[config.mk]
export PLATFORM = asap7
export DESIGN_NAME = display_scheduler_flat
export DESIGN_NICKNAME = d
export VERILOG_FILES = /design/src/rtl/display_scheduler_if.sv /design/src/rtl/display_scheduler.sv /design/src/flat_wrapper.sv
export SDC_FILE = /design/constraint.sdc
export NUM_CORES = 1
export LEC_CHECK = 0
export ABC_AREA = 1
export BUFFER_PORTS_ARGS = -buffer_cell BUFx2_ASAP7_75t_R
export CORE_ASPECT_RATIO = 2
export CORE_MARGIN = 2
export CORE_UTILIZATION = 45
export CORNER = TC
export CTS_CLUSTER_SIZE = 24
export DETAILED_ROUTE_END_ITERATION = 10
export PLACE_DENSITY = 0.64
export SLEW_MARGIN = 20
export SYNTH_ARGS = -nofsm -noshare
export SYNTH_HDL_FRONTEND = slang
export SYNTH_SLANG_ARGS = --single-unit
[constraint.sdc]
# times in ps, capacitances in fF
create_clock -name Clock -period 760 [get_ports Clock]
set_input_delay 38 -clock Clock [delete_from_list [all_inputs] [get_ports Clock]]
set_output_delay 38 -clock Clock [all_outputs]
set_load 5 [all_outputs]
[src/rtl/display_scheduler_if.sv]
// -----------------------------------------------------------------------------
// display_scheduler_if
//   Bundles the source-side inputs and display-side outputs of the
//   display_scheduler. The scheduler connects through the slave modport.
//   The environment or upstream logic that drives the sources and consumes the
//   display path connects through the master modport.
//
//   Enable    scheduler run; low forces IDLE
//   SrcData   source k data at [k*Size +: Size]
//   SrcValid  level, source k has displayable data
//   AlertReq  1-cycle pulse, request alert display of source k
//   AlertAck  1-cycle pulse when alert k is accepted
//   Data      to Data2Segments.Data
//   Blank     display blank request
//   Current   index currently shown
//   Alert     high while an alert is being shown
// -----------------------------------------------------------------------------
interface display_scheduler_if #(
  parameter int N    = 4,
  parameter int Size = 4
);
  localparam int CW = (N > 1) ? $clog2(N) : 1;

  logic              Enable;
  logic [N*Size-1:0] SrcData;
  logic [N-1:0]      SrcValid;
  logic [N-1:0]      AlertReq;
  logic [N-1:0]      AlertAck;
  logic [Size-1:0]   Data;
  logic              Blank;
  logic [CW-1:0]     Current;
  logic              Alert;

  modport master (
    output Enable, SrcData, SrcValid, AlertReq,
    input  AlertAck, Data, Blank, Current, Alert
  );

  modport slave (
    input  Enable, SrcData, SrcValid, AlertReq,
    output AlertAck, Data, Blank, Current, Alert
  );
endinterface

[src/rtl/display_scheduler.sv]
// -----------------------------------------------------------------------------
// display_scheduler
//   Shares one 7-segment display path among N data sources. It round-robins
//   over the valid sources with a fixed dwell time per source. One-shot alert
//   requests pre-empt the rotation and show the requested source for a fixed
//   alert time. Pending alerts are served lowest index first, back to back.
//
//   Optional feature: define DISPLAY_BLINK_EN to make Blank toggle every
//   BlinkCycles cycles while an alert is shown. The toggling starts unblanked.
//   In the default build Blank stays low for the whole alert.
//
// Ports
//   Clock    system clock, all logic on posedge
//   nReset   asynchronous, active-low reset
//   bus      display_scheduler_if.slave
//            inputs:  Enable, SrcData, SrcValid, AlertReq
//            outputs: AlertAck, Data, Blank, Current, Alert (all registered)
// -----------------------------------------------------------------------------
module display_scheduler #(
  parameter int N              = 4,
  parameter int Size           = 4,
  parameter int ClockPeriod_ns = 20,
  parameter int DwellTime_ns   = 1_000_000_000,
  parameter int AlertTime_ns   = 500_000_000,
  parameter int BlinkTime_ns   = 100_000_000
) (
  input logic                Clock,
  input logic                nReset,
  display_scheduler_if.slave bus
);
  localparam int CW          = (N > 1) ? $clog2(N) : 1;
  localparam int DwellCycles = DwellTime_ns / ClockPeriod_ns;
  localparam int AlertCycles = AlertTime_ns / ClockPeriod_ns;
  localparam int BlinkCycles = BlinkTime_ns / ClockPeriod_ns;
  localparam int MaxDA       = (DwellCycles > AlertCycles) ? DwellCycles : AlertCycles;
  localparam int MaxCycles   = (MaxDA > BlinkCycles) ? MaxDA : BlinkCycles;
  // One timer width covers every interval the block can be configured to count.
  localparam int TW          = $clog2(MaxCycles + 1);

  localparam logic [TW-1:0] DwellLast = TW'(DwellCycles - 1);
  localparam logic [TW-1:0] AlertLast = TW'(AlertCycles - 1);

  localparam logic [1:0] IDLE  = 2'd0;
  localparam logic [1:0] SHOW  = 2'd1;
  localparam logic [1:0] ALERT = 2'd2;

  // First set bit of v strictly after index s, wrapping N-1 -> 0.
  // The bit at s itself is checked last, so a lone valid source is picked again.
  // Starting from s = N-1 returns the lowest set index.
  function automatic logic [CW-1:0] rr_pick(input logic [N-1:0] v,
                                            input logic [CW-1:0] s);
    logic [CW-1:0] ix;
    rr_pick = s;
    for (int off = N; off >= 1; off--) begin
      ix = CW'((int'(s) + off) % N);
      if (v[ix]) rr_pick = ix;
    end
  endfunction

  logic [1:0]      state, state_n;
  logic [CW-1:0]   cur, cur_n;
  logic [TW-1:0]   cnt, cnt_n;
  logic [N-1:0]    pending, pending_n;
  logic [N-1:0]    ack, grant;
  logic [Size-1:0] data;
  logic            blank, blank_n;
  logic            alert;
  logic [CW-1:0]   alert_pick, rot_pick, low_valid;
  logic            any_valid;
  logic [Size-1:0] src [N];

`ifdef DISPLAY_BLINK_EN
  localparam logic [TW-1:0] BlinkLast = TW'(BlinkCycles - 1);
  logic [TW-1:0] bcnt, bcnt_n;
`endif

  for (genvar k = 0; k < N; k++) begin : g_src
    assign src[k] = bus.SrcData[k*Size +: Size];
  end

  always_comb begin
    state_n    = state;
    cur_n      = cur;
    cnt_n      = cnt;
    grant      = '0;
    any_valid  = |bus.SrcValid;
    alert_pick = rr_pick(pending, CW'(N - 1));
    low_valid  = rr_pick(bus.SrcValid, CW'(N - 1));
    rot_pick   = rr_pick(bus.SrcValid, cur);
    if (!bus.Enable) begin
      state_n = IDLE;
      cnt_n   = '0;
    end else if (|pending && (state != ALERT || cnt == AlertLast)) begin
      // Alerts pre-empt IDLE/SHOW at once, but only follow an alert once it has run its full time.
      state_n           = ALERT;
      cur_n             = alert_pick;
      cnt_n             = '0;
      grant[alert_pick] = 1'b1;
    end else begin
      case (state)
        IDLE: begin
          if (any_valid) begin
            state_n = SHOW;
            cur_n   = low_valid;
            cnt_n   = '0;
          end
        end
        SHOW: begin
          if (cnt == DwellLast || !bus.SrcValid[cur]) begin
            cnt_n = '0;
            if (any_valid) cur_n = rot_pick;
            else           state_n = IDLE;
          end else begin
            cnt_n = cnt + 1'b1;
          end
        end
        ALERT: begin
          if (cnt == AlertLast) begin
            cnt_n = '0;
            if (any_valid) begin
              state_n = SHOW;
              cur_n   = rot_pick;
            end else begin
              state_n = IDLE;
            end
          end else begin
            cnt_n = cnt + 1'b1;
          end
        end
        default: begin
          state_n = IDLE;
          cnt_n   = '0;
        end
      endcase
    end
  end

  // A request that lands while its own ack is out is the same event and is dropped.
  // This also applies to a request that lands on the grant edge.
  always_comb begin
    pending_n = (pending | (bus.AlertReq & ~ack)) & ~grant;
  end

  always_comb begin
    blank_n = (state_n == IDLE);
`ifdef DISPLAY_BLINK_EN
    bcnt_n = '0;
    // Only an alert that continues blinks; every alert entry restarts unblanked.
    if (state_n == ALERT && grant == '0) begin
      if (bcnt == BlinkLast) begin
        blank_n = ~blank;
      end else begin
        bcnt_n  = bcnt + 1'b1;
        blank_n = blank;
      end
    end
`endif
  end

  always_ff @(posedge Clock or negedge nReset) begin
    if (!nReset) begin
      state   <= IDLE;
      cur     <= '0;
      cnt     <= '0;
      pending <= '0;
      ack     <= '0;
      data    <= '0;
      blank   <= 1'b1;
      alert   <= 1'b0;
`ifdef DISPLAY_BLINK_EN
      bcnt    <= '0;
`endif
    end else begin
      state   <= state_n;
      cur     <= cur_n;
      cnt     <= cnt_n;
      pending <= pending_n;
      ack     <= grant;
      blank   <= blank_n;
      alert   <= (state_n == ALERT);
      // Data is sampled from the source selected for the coming cycle.
      // This keeps Data aligned with Current. IDLE holds the last shown value.
      if (state_n != IDLE) data <= src[cur_n];
`ifdef DISPLAY_BLINK_EN
      bcnt    <= bcnt_n;
`endif
    end
  end

  assign bus.AlertAck = ack;
  assign bus.Data     = data;
  assign bus.Blank    = blank;
  assign bus.Current  = cur;
  assign bus.Alert    = alert;
endmodule
[src/flat_wrapper.sv]
// flat-port wrapper written by rule: the top's interface ports become plain ports
module display_scheduler_flat 
#(
  parameter int N              = 4,
  parameter int Size           = 4,
  parameter int ClockPeriod_ns = 20,
  parameter int DwellTime_ns   = 1_000_000_000,
  parameter int AlertTime_ns   = 500_000_000,
  parameter int BlinkTime_ns   = 100_000_000
)
  (Clock, nReset, bus_Enable, bus_SrcData, bus_SrcValid, bus_AlertReq, bus_AlertAck, bus_Data, bus_Blank, bus_Current, bus_Alert);
  display_scheduler_if #(.N(N), .Size(Size)) bus_i ();
  input logic Clock;
  input logic nReset;
  input wire logic [$bits(bus_i.Enable)-1:0] bus_Enable;
  input wire logic [$bits(bus_i.SrcData)-1:0] bus_SrcData;
  input wire logic [$bits(bus_i.SrcValid)-1:0] bus_SrcValid;
  input wire logic [$bits(bus_i.AlertReq)-1:0] bus_AlertReq;
  output wire logic [$bits(bus_i.AlertAck)-1:0] bus_AlertAck;
  output wire logic [$bits(bus_i.Data)-1:0] bus_Data;
  output wire logic [$bits(bus_i.Blank)-1:0] bus_Blank;
  output wire logic [$bits(bus_i.Current)-1:0] bus_Current;
  output wire logic [$bits(bus_i.Alert)-1:0] bus_Alert;
  assign bus_i.Enable = bus_Enable;
  assign bus_i.SrcData = bus_SrcData;
  assign bus_i.SrcValid = bus_SrcValid;
  assign bus_i.AlertReq = bus_AlertReq;
  assign bus_AlertAck = bus_i.AlertAck;
  assign bus_Data = bus_i.Data;
  assign bus_Blank = bus_i.Blank;
  assign bus_Current = bus_i.Current;
  assign bus_Alert = bus_i.Alert;
  display_scheduler #(.N(N), .Size(Size), .ClockPeriod_ns(ClockPeriod_ns), .DwellTime_ns(DwellTime_ns), .AlertTime_ns(AlertTime_ns), .BlinkTime_ns(BlinkTime_ns)) u_core (.Clock(Clock), .nReset(nReset), .bus(bus_i));
endmodule
* Yosys cells after proc, flatten, opt, wreduce, memory -nomap -nowiden *
Index checks and enable logic that the tools add are counted.
W data, S select, Z words.

operators by class
  $add $sub $neg = 5
  order comparisons = 8
  equal/unequal tests = 7
  multiplexer cells = 48
  bitwise operators = 6
  reduce and logical (&&, ||, !) cells = 10

operator list
  cell                     number
  $mux W26                 5
  $pmux W26 S3             1
  $mux W2                  20
  $add A26 B1 Y26 const B  1
  $eq A26 B25 Y1 const B   1
  $eq A26 B26 Y1 const B   1
  $lt A2 B3 Y1 const B     6
  $mux W4                  4
  $pmux W2 S3              2
  $bmux W1 S2              5
  $mux W1                  9
  $and A4 B4 Y4            2
  $bmux W4 S2              1
  $not A4 Y4               2
  $reduce_or A4 Y1         2
  $add A2 B1 Y2 const B    2
  $add A2 B2 Y2 const B    2
  $eq A2 B2 Y1 const B     2
  $logic_not A2 Y1         2
  $ne A4 B2 Y1 const B     1
  $or A4 B4 Y4             1
  $ge A3 B3 Y1 const B     1
  $not A2 Y3               1
  $demux W1 S2             1
  other kinds (7)          9

storage, ports and cells
  flip-flop bits (word level) = 44
  input bits = 27
  output and inout bits = 12
  word-level logic and storage cells = 92

* Longest topological paths before layout *
Gate-level depths: netlist of run 1.

  depth in word-level cells = 16
  mapped depth = 15
  depth with buffers taken out = 15

* Worst setup path after synthesis of run 1 *
Ideal clock, no wire load.

  kind = flip-flop to flip-flop
  from = register u_core.cnt[0]
  to = register u_core.cnt[12]
  library setup time = 20.6 ps
  arrival = 365.8 ps
  data required time = 739.4 ps
  slack = 373.6 ps
  cell stages (with the launch flop) = 14
  path buffers = 0
  clock period less this slack = 386.4 ps
  path through = DFFASRHQNx1 NOR2x2 NAND2x2 NOR2x2 NAND2x2 OAI21x1 NAND2x2 NAND2x2 NOR2x2 INVx4 NAND2x2 OR4x1 AND2x2 NOR2x2

between the ends
  word-level cells in the longest chain between the ends = 6
  elaborated cells on any way between the ends = 12
  classes of those cells = add/sub (1); eq/ne (3); mux (5); reduce/logical (3)

RTL lines
  element                                                                  RTL line                  RTL
  start, declared                                                          display_scheduler.sv:62   logic [TW-1:0] cnt, cnt_n;
  start signal, assigned                                                   display_scheduler.sv:176  cnt <= cnt_n;
  parallel branches: the longest is 6 deep, another holds $add A26 B1 Y26  n/a

Parallel ways; which one is timed is not known.
A chain may end at the register's enable or synchronous reset.

* Worst setup path in the final report of run 1 *
  from = register u_core.cur[0] (netlist: u_core.bus.Current[0])
  to = register u_core.data[2] (netlist: u_core.bus.Data[2])

between the ends
  word-level cells in the longest chain between the ends = 16
  elaborated cells on any way between the ends = 36
  classes of those cells = add/sub (4); mux (28); bitwise (1); reduce/logical (3)

RTL lines
  element                                      RTL line                                            RTL
  start, declared                              display_scheduler.sv:61                             logic [CW-1:0] cur, cur_n;
  start signal, assigned                       display_scheduler.sv:175                            cur <= cur_n;
  $add A2 B1 Y2                                display_scheduler.sv:55                             ix = CW'((int'(s) + off) % N);
  $bmux W1 S2                                  display_scheduler.sv:56                             if (v[ix]) rr_pick = ix;
  $mux W1 (implied by the code)                display_scheduler.sv:56
  $mux W2 (4 in series)                        display_scheduler.sv:56
  $mux W2                                      display_scheduler.sv:111, display_scheduler.sv:120
  $mux W2 (on tied branches)                   display_scheduler.sv:118, display_scheduler.sv:109
  $pmux W2 S3                                  display_scheduler.sv:100                            case (state)
  $mux W2                                      display_scheduler.sv:93                             end else if (|pending && (state != ALERT || cnt == AlertLast)) begin
  $mux W2                                      display_scheduler.sv:90                             if (!bus.Enable) begin
  $not A2 Y3 (implied by the code)             display_scheduler.sv:183                            if (state_n != IDLE) data <= src[cur_n];
  $bmux W4 S2                                  display_scheduler.sv:183
  $mux W4 (implied by the code) (2 in series)  display_scheduler.sv:183
  end signal, assigned                         display_scheduler.sv:183
  end, declared                                display_scheduler.sv:65                             logic [Size-1:0] data;

Parallel ways exist; a longest one is shown, timed or not. The select of a mux whose other input is x is not followed.

==> summary.txt, run 1 <==
Post-route DRC: 0
Clk pwr share: 29.3%
Final period util: 58.42%
drt first-iter violations: 59
CP Max Fanout: 17
Routed Antenna Nets: 0
Antenna Cells: 0
reg2reg setup slack: 316 ps
WL M4: 53 um
WS Path Type: flop to flop
Tightest Pin Transition: 199.8 ps
post-route M2 wirelength: 312 um
All-Layer GR Usage: 5.302%
most common cell after layout, fill and taps aside: INVx1
gpl congestion: 0.5555
worst rel slew slack: 37.56%
Die H: 18.22 um
worst-skew pair later-pin latency: 58 ps
Internal Power: 0.08445 mW
sequential power share: 34.9%
Max-Cap Viols: 0
CP required: 801 ps
post-DR vias/cell: 5.760
first-pass iteration count of the detailed router: 2
FP Rows: 52
slowest CP cell: DFFASRHQNx1
Fmax: 2252 MHz
Die ar.: 202.4 um^2
share of cells above drive strength 1: 24.27%
Crit path max-delay family: compound AO/OA/AOI/OAI gates
average wire per standard cell: 1.541 um
RSZ-0062 raised after global routing: no
first-pass GRT wire length: 1406 um
I/O pin count: 39
fillcell total: 555
Initial Util: 46.17%
Hold WC Path Type: input pin to asynchronous set/reset pin
most frequent cells in the layout: INVx1 (54), NAND2x1 (48), DFFASRHQNx1 (43), TIEHIx1 (43), BUFx2 (42)
Most used DFF post-synth: DFFASRHQNx1
number of global-route vias before repair: 3051
final wirelength: 846 um
Die Wd: 11.11 um
clk slew on worst S/H paths: 26 ps
Buf/Inv on CP: 2
yosys warns: 1
final worst setup slack: 316.0 ps
status: completed
Setup TNS: 0 ps
Layout Utilization: 54.60%
CP startpoint kind: flop
Sw Share: 41.31%
CP arrival: 485 ps
RR Endpoint: u_core.bus.Data[2]
M3 routed WL: 438 um
Logic pwr share: 35.8%
Final Hold Vio Count: 0
Post-Syn Instances: 358
M4 Use GR: 1.248%
total number of vias: 3162
synth-to-layout area growth: 18.26%
P_leak: 35.42 nW
Synth cell types: 35
Yosys reg bits: 43
largest net degree at the start of global routing: 44
crit-path cells: INVx1 -> NAND2x1 -> AO21x1 -> NAND2x1 -> OAI21x1 -> INVx1 -> OAI21x1 -> NAND2x1 -> NAND2x1 -> AOI21x1 -> AND2x2 -> NOR2x1 -> OAI21x1
mapped cell area: 45.50 um^2
final setup vio count: 0
M3 GRT Util: 11.08%
Reg-to-Reg Start: u_core.bus.Current[0]
min cycle time layout: 444.0 ps
Power, Total: 0.1440 mW
H-tree depth: 2
WHS: 8.671 ps
sequential area share after synthesis: 35.82%
Post-CTS Setup Bufs: 0
Port Buf Inserts: 38
CP dominant cell by count: NAND2x1
clock root cell: BUFx4
slowest stage delay, CP: 113 ps
P_sw: 0.05946 mW
GRT busiest layer: M3
clk buf depth: 2
TritonCTS clock tree: done
async set-reset flop share out of synthesis: 100.0%
grt ovf: 0
synthesized area per cell: 0.1271 um^2
PD cells: 2675 nW/um^2
Slew Viols, Final: 0
CTS Buf Count: 5
DP Wirelength: 691.4 um
endpoint class of the critical path: flop
Clock Sinks: 43
net total in the final layout: 471
Clock Skews: 3.606 ps
GRT M2 Usage: 11.06%
worst vdd ir: 0.001218 V
Worst Reg-to-Reg Cells: 13
Place WS: 316.2 ps
core area: 98.56 um^2
-- metrics by stage --
stage / instance area, um^2 / std cells
3_3_place_gp: 52.63 / 537
4_1_cts: 53.60 / 546
6_report: 53.81 / 549
2_1_floorplan: 47.34 / 400
5_1_grt: 53.81 / 549
3_5_place_dp: 52.63 / 537
-- synthesized netlist by cell type (2+ instances only) --
master | count | area (um^2)
AND2x2 | 19 | 1.662
AND3x1 | 26 | 2.274
AO21x1 | 14 | 1.225
AO22x1 | 2 | 0.2624
AO32x1 | 2 | 0.2333
AOI21x1 | 13 | 1.516
BUFx3 | 2 | 0.1750
DFFASRHQNx1 | 43 | 16.30
INVx1 | 54 | 2.362
INVx2 | 3 | 0.1750
NAND2x1 | 48 | 4.199
NAND2x2 | 6 | 0.8748
NAND3x1 | 3 | 0.4811
NOR2x1 | 41 | 3.587
NOR2x2 | 8 | 1.166
OA21x2 | 5 | 0.5103
OAI21x1 | 33 | 3.849
OAI22x1 | 5 | 0.7290
OR2x2 | 3 | 0.2624
OR3x1 | 4 | 0.3499
OR4x1 | 2 | 0.2041
XNOR2x2 | 3 | 0.4811
XOR2x2 | 7 | 1.123
-- repair_timing --
| item | in CTS | in global routing |
|---|---|---|
| endpoints found under the hold margin | 1 | 3 |
| gates resized for setup | 0 | 0 |
| hold buffers | 1 | 3 |
-- worst max path at each step --
stage | start | to | cells after the start
detailed placement | u_core.bus.Current[0] | u_core.bus.Data[3] | 13
floorplan | u_core.cnt[0] | u_core.cnt[12] | 13
finish | u_core.bus.Current[0] | u_core.bus.Data[2] | 13
global placement | u_core.bus.Current[0] | u_core.bus.Data[3] | 13
global route | u_core.bus.Current[0] | u_core.bus.Data[2] | 13
CTS | u_core.bus.Current[0] | u_core.bus.Data[2] | 13
-- cells by family after synthesis --
logic type,synth area share [%]
xor+xnor,3.525
other cells,0.09612
flops,35.82
compound gates,19.06
simple gates,34.44
buf+inv,7.049
-- state kept, by name, summed over array words and instances (netlist names) --
signal and cells:
u_core.bus.Current 2, u_core.pending 4, u_core.bus.Alert 1, u_core.bus.Data 4, u_core.cnt 26, u_core.bus.AlertAck 4
u_core.state 1, u_core.bus.Blank 1
-- power by group through the flow --
| stage | registers [mW] | logic, mW | clock network (mW) |
|---|---|---|---|
| global route | 0.0504 | 0.0546 | 0.0456 |
| floorplan | 0.0497 | 0.0442 | 0 |
| CTS | 0.0502 | 0.0517 | 0.0434 |
| detailed placement | 0.0517 | 0.0515 | 0 |
| finish | 0.0502 | 0.0515 | 0.0422 |
| global placement | 0.0516 | 0.0509 | 0 |
-- layer usage --
layer / up-vias / share of wire [%]
M7: - / 0
M6: 0 / 0
M5: 0 / 4.8
M4: 34 / 6.3
M3: 155 / 52
M2: 1703 / 37
M1: 1270 / -
-- cell type report --
class / instances / area, um^2 / area share, %
Clock buffer: 6 / 0.7144 / 1.328
Clock inverter: 2 / 0.1750 / 0.3251
Inverter: 59 / 2.697 / 5.012
Multi-Input combinational cell: 250 / 25.95 / 48.23
Sequential cell: 43 / 16.30 / 30.29
Tap cell: 104 / 3.033 / 5.635
Tie cell: 43 / 1.881 / 3.495
Timing Repair Buffer: 42 / 3.062 / 5.690
Note: power is estimated with default switching activity, not from simulation.
==> run 2: changes to the inputs <==
- clock period: 760 -> 450 ps (I/O delays scaled with it)
==> run 2 against run 1 <==
  * Clock power rose by 46%
  * Sequential power increased by 65%
  * Highest routed layer unchanged
  * Total power rose by 65%
  * Flip-flop and latch count unchanged
==> summary.txt, run 2 (synthesized netlist as in run 1, its figures left out) <==
status: completed
Post-CTS Setup Bufs: 0 (unchanged)
fillcell total: 572 (+3.1%)
most frequent cells in the layout: INVx1 (54), BUFx2 (52), NAND2x1 (48)
Hold WC Path Type: input pin to flop
H-tree depth: 2 (unchanged)
area used by multi-input combinational logic: 25.95 um^2 (unchanged)
Slew Viols, Final: 0 (unchanged)
RR Endpoint: u_core.cnt[12]
worst rel slew slack: 40.25% (+2.7 points)
Cell Area, Placed: 53.42 um^2 (+1.5%)
grt ovf: 0 (unchanged)
Resized cells post-CTS: 0 (unchanged)
worst vdd ir: 0.001962 V (+61%)
FP Rows: 52 (unchanged)
worst-skew pair later-pin latency: 58 ps (about the same)
Final Hold Vio Count: 0 (unchanged)
Critical Path Source: u_core.cnt[0]
drt first-iter violations: 67 (+14%)
M3 GRT Util: 11.74% (+0.66 points)
post-layout instance area: 55.10 um^2 (+2.4%)
All-Layer GR Usage: 5.463% (+0.16 points)
total number of vias: 3211 (+1.5%)
final wirelength: 858 um (+1.4%)
Die ar.: 202.4 um^2 (unchanged)
Reg-to-Reg Start: u_core.cnt[0]
average wire per standard cell: 1.513 um (-1.8%)
Worst Reg-to-Reg Cells: 13 (unchanged)
post-DR vias/cell: 5.663 (-1.7%)
Clock Skews: 3.625 ps (+0.01824 ps)
Setup TNS: 0 ps (unchanged)
Clock Sinks: 43 (unchanged)
first-pass GRT wire length: 1458 um (+3.7%)
DP Wirelength: 704.7 um (+1.9%)
largest net degree at the start of global routing: 44 (unchanged)
endpoint class of the critical path: flop
Post-route DRC: 0 (unchanged)
number of global-route vias before repair: 3174 (+4.0%)
slowest CP cell: DFFASRHQNx1
clk buf depth: 2 (unchanged)
CP Max Fanout: 14 (-3)
CP dominant cell by count: NAND2x2
Final period util: 95.79% (+37 points)
CTS Hold Bufs: 9 (+8)
# placed instances: 546 (+1.7%)
Cell Count, Final, Fillers Out: 567 (+3.3%)
RSZ-0062 raised after global routing: no
crit-path cells: NOR2x2 -> NAND2x2 -> NOR2x2 -> NAND2x2 -> OAI21x1 -> NAND2x2 -> NAND2x2 -> NOR2x2 -> INVx4 -> NAND2x2 -> OR4x1 -> AND2x2 -> NOR2x2
Port Buf Inserts: 38 (unchanged)
I/O pin count: 39 (unchanged)
Die H: 18.22 um (unchanged)
core area: 98.56 um^2 (unchanged)
GRT busiest layer: M3
crit path to: u_core.cnt[12]
Antenna Cells: 0 (unchanged)
first-pass iteration count of the detailed router: 2 (unchanged)
net total in the final layout: 489 (+3.8%)
GRT M2 Usage: 10.99% (-0.063 points)
Max-Cap Viols: 0 (unchanged)
CP startpoint kind: flop
Tightest Pin Transition: 191.2 ps (-8.612 ps)
gpl congestion: 0.5474 (-1.5%)
share of cells above drive strength 1: 27.21% (+2.9 points)
Die Wd: 11.11 um (unchanged)
Fmax: 2320 MHz (+3.0%)
CP arrival: 472 ps (-13 ps)
PD cells: 4298 nW/um^2 (+61%)
min cycle time layout: 431.0 ps (-12.98 ps)
M4 Use GR: 1.406% (+0.16 points)
WS Path Type: flop to flop
Layout Utilization: 55.90% (+1.3 points)
TritonCTS clock tree: done
synth-to-layout area growth: 21.08%
most common cell after layout, fill and taps aside: INVx1
CTS Buf Count: 5 (unchanged)
Routed Antenna Nets: 0 (unchanged)
final setup vio count: 0 (unchanged)
clk slew on worst S/H paths: 25 ps (about the same)
CP required: 491 ps (-310 ps)
Most flops, register: u_core.cnt
clock root cell: BUFx4
final worst setup slack: 18.96 ps (-297.0 ps)
slowest stage delay, CP: 83 ps (-30 ps)
Place WS: 21.61 ps (-294.6 ps)
Initial Util: 46.17% (unchanged)
max reg flops: 26 (unchanged)
reg2reg setup slack: 19 ps (-297 ps)
register area: 16.30 um^2 (unchanged)
P_leak: 37.44 nW (+5.7%)
## run 2: metal layers
metal / wire length (um) / up-vias
M6: 0 / 0
M3: 443 / 109
M5: 46 / 0
M7: 0 / -
M2: 322 / 1765
M4: 46 / 31
M1: - / 1306
## run 2: metrics by stage
step / hold WS (ps) / power (mW)
2_1_floorplan: -4.168 / 0.1586
3_3_place_gp: 49.83 / 0.1750
3_5_place_dp: 50.70 / 0.1762
4_1_cts: 0.4057 / 0.2384
5_1_grt: 0.5493 / 0.2475
6_report: 2.514 / 0.2368
## run 2: final cells by class
cell class / count / area share [%]
repair buffers: 60 / 8.177
inverters: 59 / 4.895
well taps: 104 / 5.504
clock buffers: 6 / 1.058
flip-flops and latches: 43 / 29.58
multi-input cells: 250 / 47.10
clock inverters: 2 / 0.2646
tie cells: 43 / 3.414
## run 2: critical path, delay by kind of cell, from the launching register on
kind | cells | cell delay (ps)
compound gates | 1 | 32
buf+inv | 1 | 32
flops | 1 | 83
simple gates | 11 | 261
## run 2: worst min path at each step
stage / startpoint / endpoint / cells after the start
finish: bus_AlertReq[0] / u_core.pending[0] / 4
CTS: bus_SrcData[10] / u_core.bus.Data[2] / 4
detailed placement: bus_AlertReq[3] / u_core.pending[3] / 3
global route: bus_AlertReq[3] / u_core.pending[3] / 4
floorplan: nReset / u_core.bus.Blank / 0
global placement: bus_AlertReq[0] / u_core.pending[0] / 3
## run 2: power by group
part | switching (mW) | internal [mW]
Combinational | 0.0573 | 0.0351
Clock | 0.0374 | 0.0242
Sequential | 0.00474 | 0.0781
Total | 0.0995 | 0.137
==> run 3: changes to the inputs <==
- PLACE_DENSITY: 0.64 -> 0.66
==> run 3 against run 2 <==
  * Register-to-register slack gained 9.5 ps
  * Hold slack lost 0.70 ps
  * Clock skew is essentially flat
  * Clock-buffer cell count is the same
  * Sequential power shrank 0.5%
  * Setup slack gained 9.5 ps
  * Final area shrank 0.79%
  * Highest routed layer unchanged
==> summary.txt, run 3 (synthesized netlist as in run 1, its figures left out) <==
Resized cells post-CTS: 0 (unchanged)
first-pass iteration count of the detailed router: 3 (+1)
synth-to-layout area growth: 20.12%
Die ar.: 202.4 um^2 (unchanged)
CTS Hold Bufs: 7 (-2)
Internal Power: 0.1373 mW (about the same)
P_sw: 0.09897 mW (-0.49%)
worst vdd ir: 0.001459 V (-26%)
Die Wd: 11.11 um (unchanged)
PD cells: 4324 nW/um^2 (+0.58%)
endpoint class of the critical path: flop
Sw Share: 41.88% (-0.12 points)
largest net degree at the start of global routing: 44 (unchanged)
Antenna Cells: 0 (unchanged)
share of cells above drive strength 1: 26.26% (-0.96 points)
Port Buf Inserts: 38 (unchanged)
total number of vias: 3184 (-0.84%)
FP Rows: 52 (unchanged)
DP Wirelength: 683.9 um (-3.0%)
max reg flops: 26 (unchanged)
core area: 98.56 um^2 (unchanged)
sequential power share: 34.9% (about the same)
TritonCTS clock tree: done
Post-CTS Setup Bufs: 0 (unchanged)
status: completed
Max-Cap Viols: 0 (unchanged)
Most flops, register: u_core.cnt
worst rel slew slack: 39.23% (-1.0 points)
Initial Util: 46.17% (unchanged)
clk buf depth: 2 (unchanged)
# placed instances: 546 (unchanged)
CTS Buf Count: 5 (unchanged)
clock root cell: BUFx4
Power, Total: 0.2363 mW (-0.21%)
Post-route DRC: 0 (unchanged)
worst-skew pair later-pin latency: 58 ps (about the same)
RSZ-0062 raised after global routing: no
register area: 16.30 um^2 (unchanged)
Final Hold Vio Count: 0 (unchanged)
CP required: 493 ps (+2 ps)
Routed Antenna Nets: 0 (unchanged)
most frequent cells in the layout: INVx1 (54), NAND2x1 (48), BUFx2 (46)
Tightest Pin Transition: 194.5 ps (+3.260 ps)
drt first-iter violations: 33 (-51%)
CP Max Fanout: 11 (-3)
fillcell total: 596 (+4.2%)
final wirelength: 838 um (-2.3%)
grt ovf: 0 (unchanged)
P_leak: 36.96 nW (-1.3%)
number of global-route vias before repair: 3033 (-4.4%)
Clock Sinks: 43 (unchanged)
Setup TNS: 0 ps (unchanged)
CP arrival: 464 ps (-8 ps)
Logic pwr share: 38.9% (about the same)
first-pass GRT wire length: 1376 um (-5.6%)
final setup vio count: 0 (unchanged)
Clk pwr share: 26.2% (+0.2 points)
Final period util: 93.67% (-2.1 points)
WS Path Type: flop to flop
area used by multi-input combinational logic: 25.95 um^2 (unchanged)
Cell Count, Final, Fillers Out: 561 (-1.1%)
CP startpoint kind: flop
Hold WC Path Type: input pin to flop
net total in the final layout: 483 (-1.2%)
Fmax: 2372 MHz (+2.3%)
average wire per standard cell: 1.494 um (-1.3%)
H-tree depth: 2 (unchanged)
min cycle time layout: 421.5 ps (-9.504 ps)
I/O pin count: 39 (unchanged)
Die H: 18.22 um (unchanged)
most common cell after layout, fill and taps aside: INVx1
Slew Viols, Final: 0 (unchanged)
Clock Skews: 3.671 ps (+0.04623 ps)
All-Layer GR Usage: 5.159% (-0.30 points)
gpl congestion: 0.5392 (-1.5%)
clk slew on worst S/H paths: 26 ps (about the same)
post-DR vias/cell: 5.676 (+0.22%)
==> run 3: cell types whose count changed in the layout (fill, tap and decap cells not counted) <==
cell | previous run | this run
BUFx2 | 52 | 46
==> run 3: final timing paths <==
check	slack (ps)	endpoint	from	depth (start not counted)
min reg2reg	59	u_core.pending[3]	u_core.pending[3]	1
max reg2reg	28	u_core.cnt[12]	u_core.cnt[0]	13
max in group asynchronous	356	u_core.bus.Blank	nReset	2
min	2	u_core.pending[0]	bus_AlertReq[0]	4
min in group asynchronous	11	u_core.pending[0]	nReset	2
max	28	u_core.cnt[12]	u_core.cnt[0]	13
==> run 3: layer usage <==
metal / wire (um) / vias up / share of wire [%] / global-route usage (%)
M1: - / 1294 / - / -
M2: 315 / 1741 / 38 / 10.82
M3: 443 / 118 / 53 / 11.04
M4: 48 / 31 / 5.7 / 1.307
M5: 31 / 0 / 3.7 / 1.743
M6: 0 / 0 / 0 / 0
M7: 0 / - / 0 / 0
==> run 3: area by class of cell <==
| type | instances | area share, % |
|---|---|---|
| clock inverters | 2 | 0.2667 |
| tie cells | 43 | 3.441 |
| flip-flops and latches | 43 | 29.82 |
| inverters | 59 | 4.935 |
| repair buffers | 54 | 7.442 |
| clock buffers | 6 | 1.067 |
| multi-input cells | 250 | 47.48 |
| well taps | 104 | 5.548 |
==> run 3: power by group through the flow <==
stage	registers [mW]	logic (mW)	clock network [mW]
6_report	0.0824	0.0920	0.0619
5_1_grt	0.0827	0.0972	0.0666
4_1_cts	0.0825	0.0929	0.0640
3_5_place_dp	0.0849	0.0916	0
3_3_place_gp	0.0849	0.0914	0
2_1_floorplan	0.0839	0.0747	0
==> run 3: critical path, cell delays in order, from the launching register on <==
cell,delay (ps)
DFFASRHQNx1,83
NOR2x2,23
NAND2x2,17
NOR2x2,20
NAND2x2,13
OAI21x1,31
NAND2x2,22
NAND2x2,34
NOR2x2,32
INVx4,28
NAND2x2,17
OR4x1,43
AND2x2,28
NOR2x2,10
==> run 3: metrics by stage <==
step           cell area [um^2]  hold slack, ps  util [%]  setup WS (ps)
6_report                  54.66           1.814     55.46          28.47
5_1_grt                   54.66          0.7800     55.46          9.721
4_1_cts                   54.66          0.6019     55.46          29.52
3_5_place_dp              53.42           49.94     54.20          30.19
3_3_place_gp              53.42           50.36     54.20          34.22
2_1_floorplan             47.34          -4.168         -          63.55
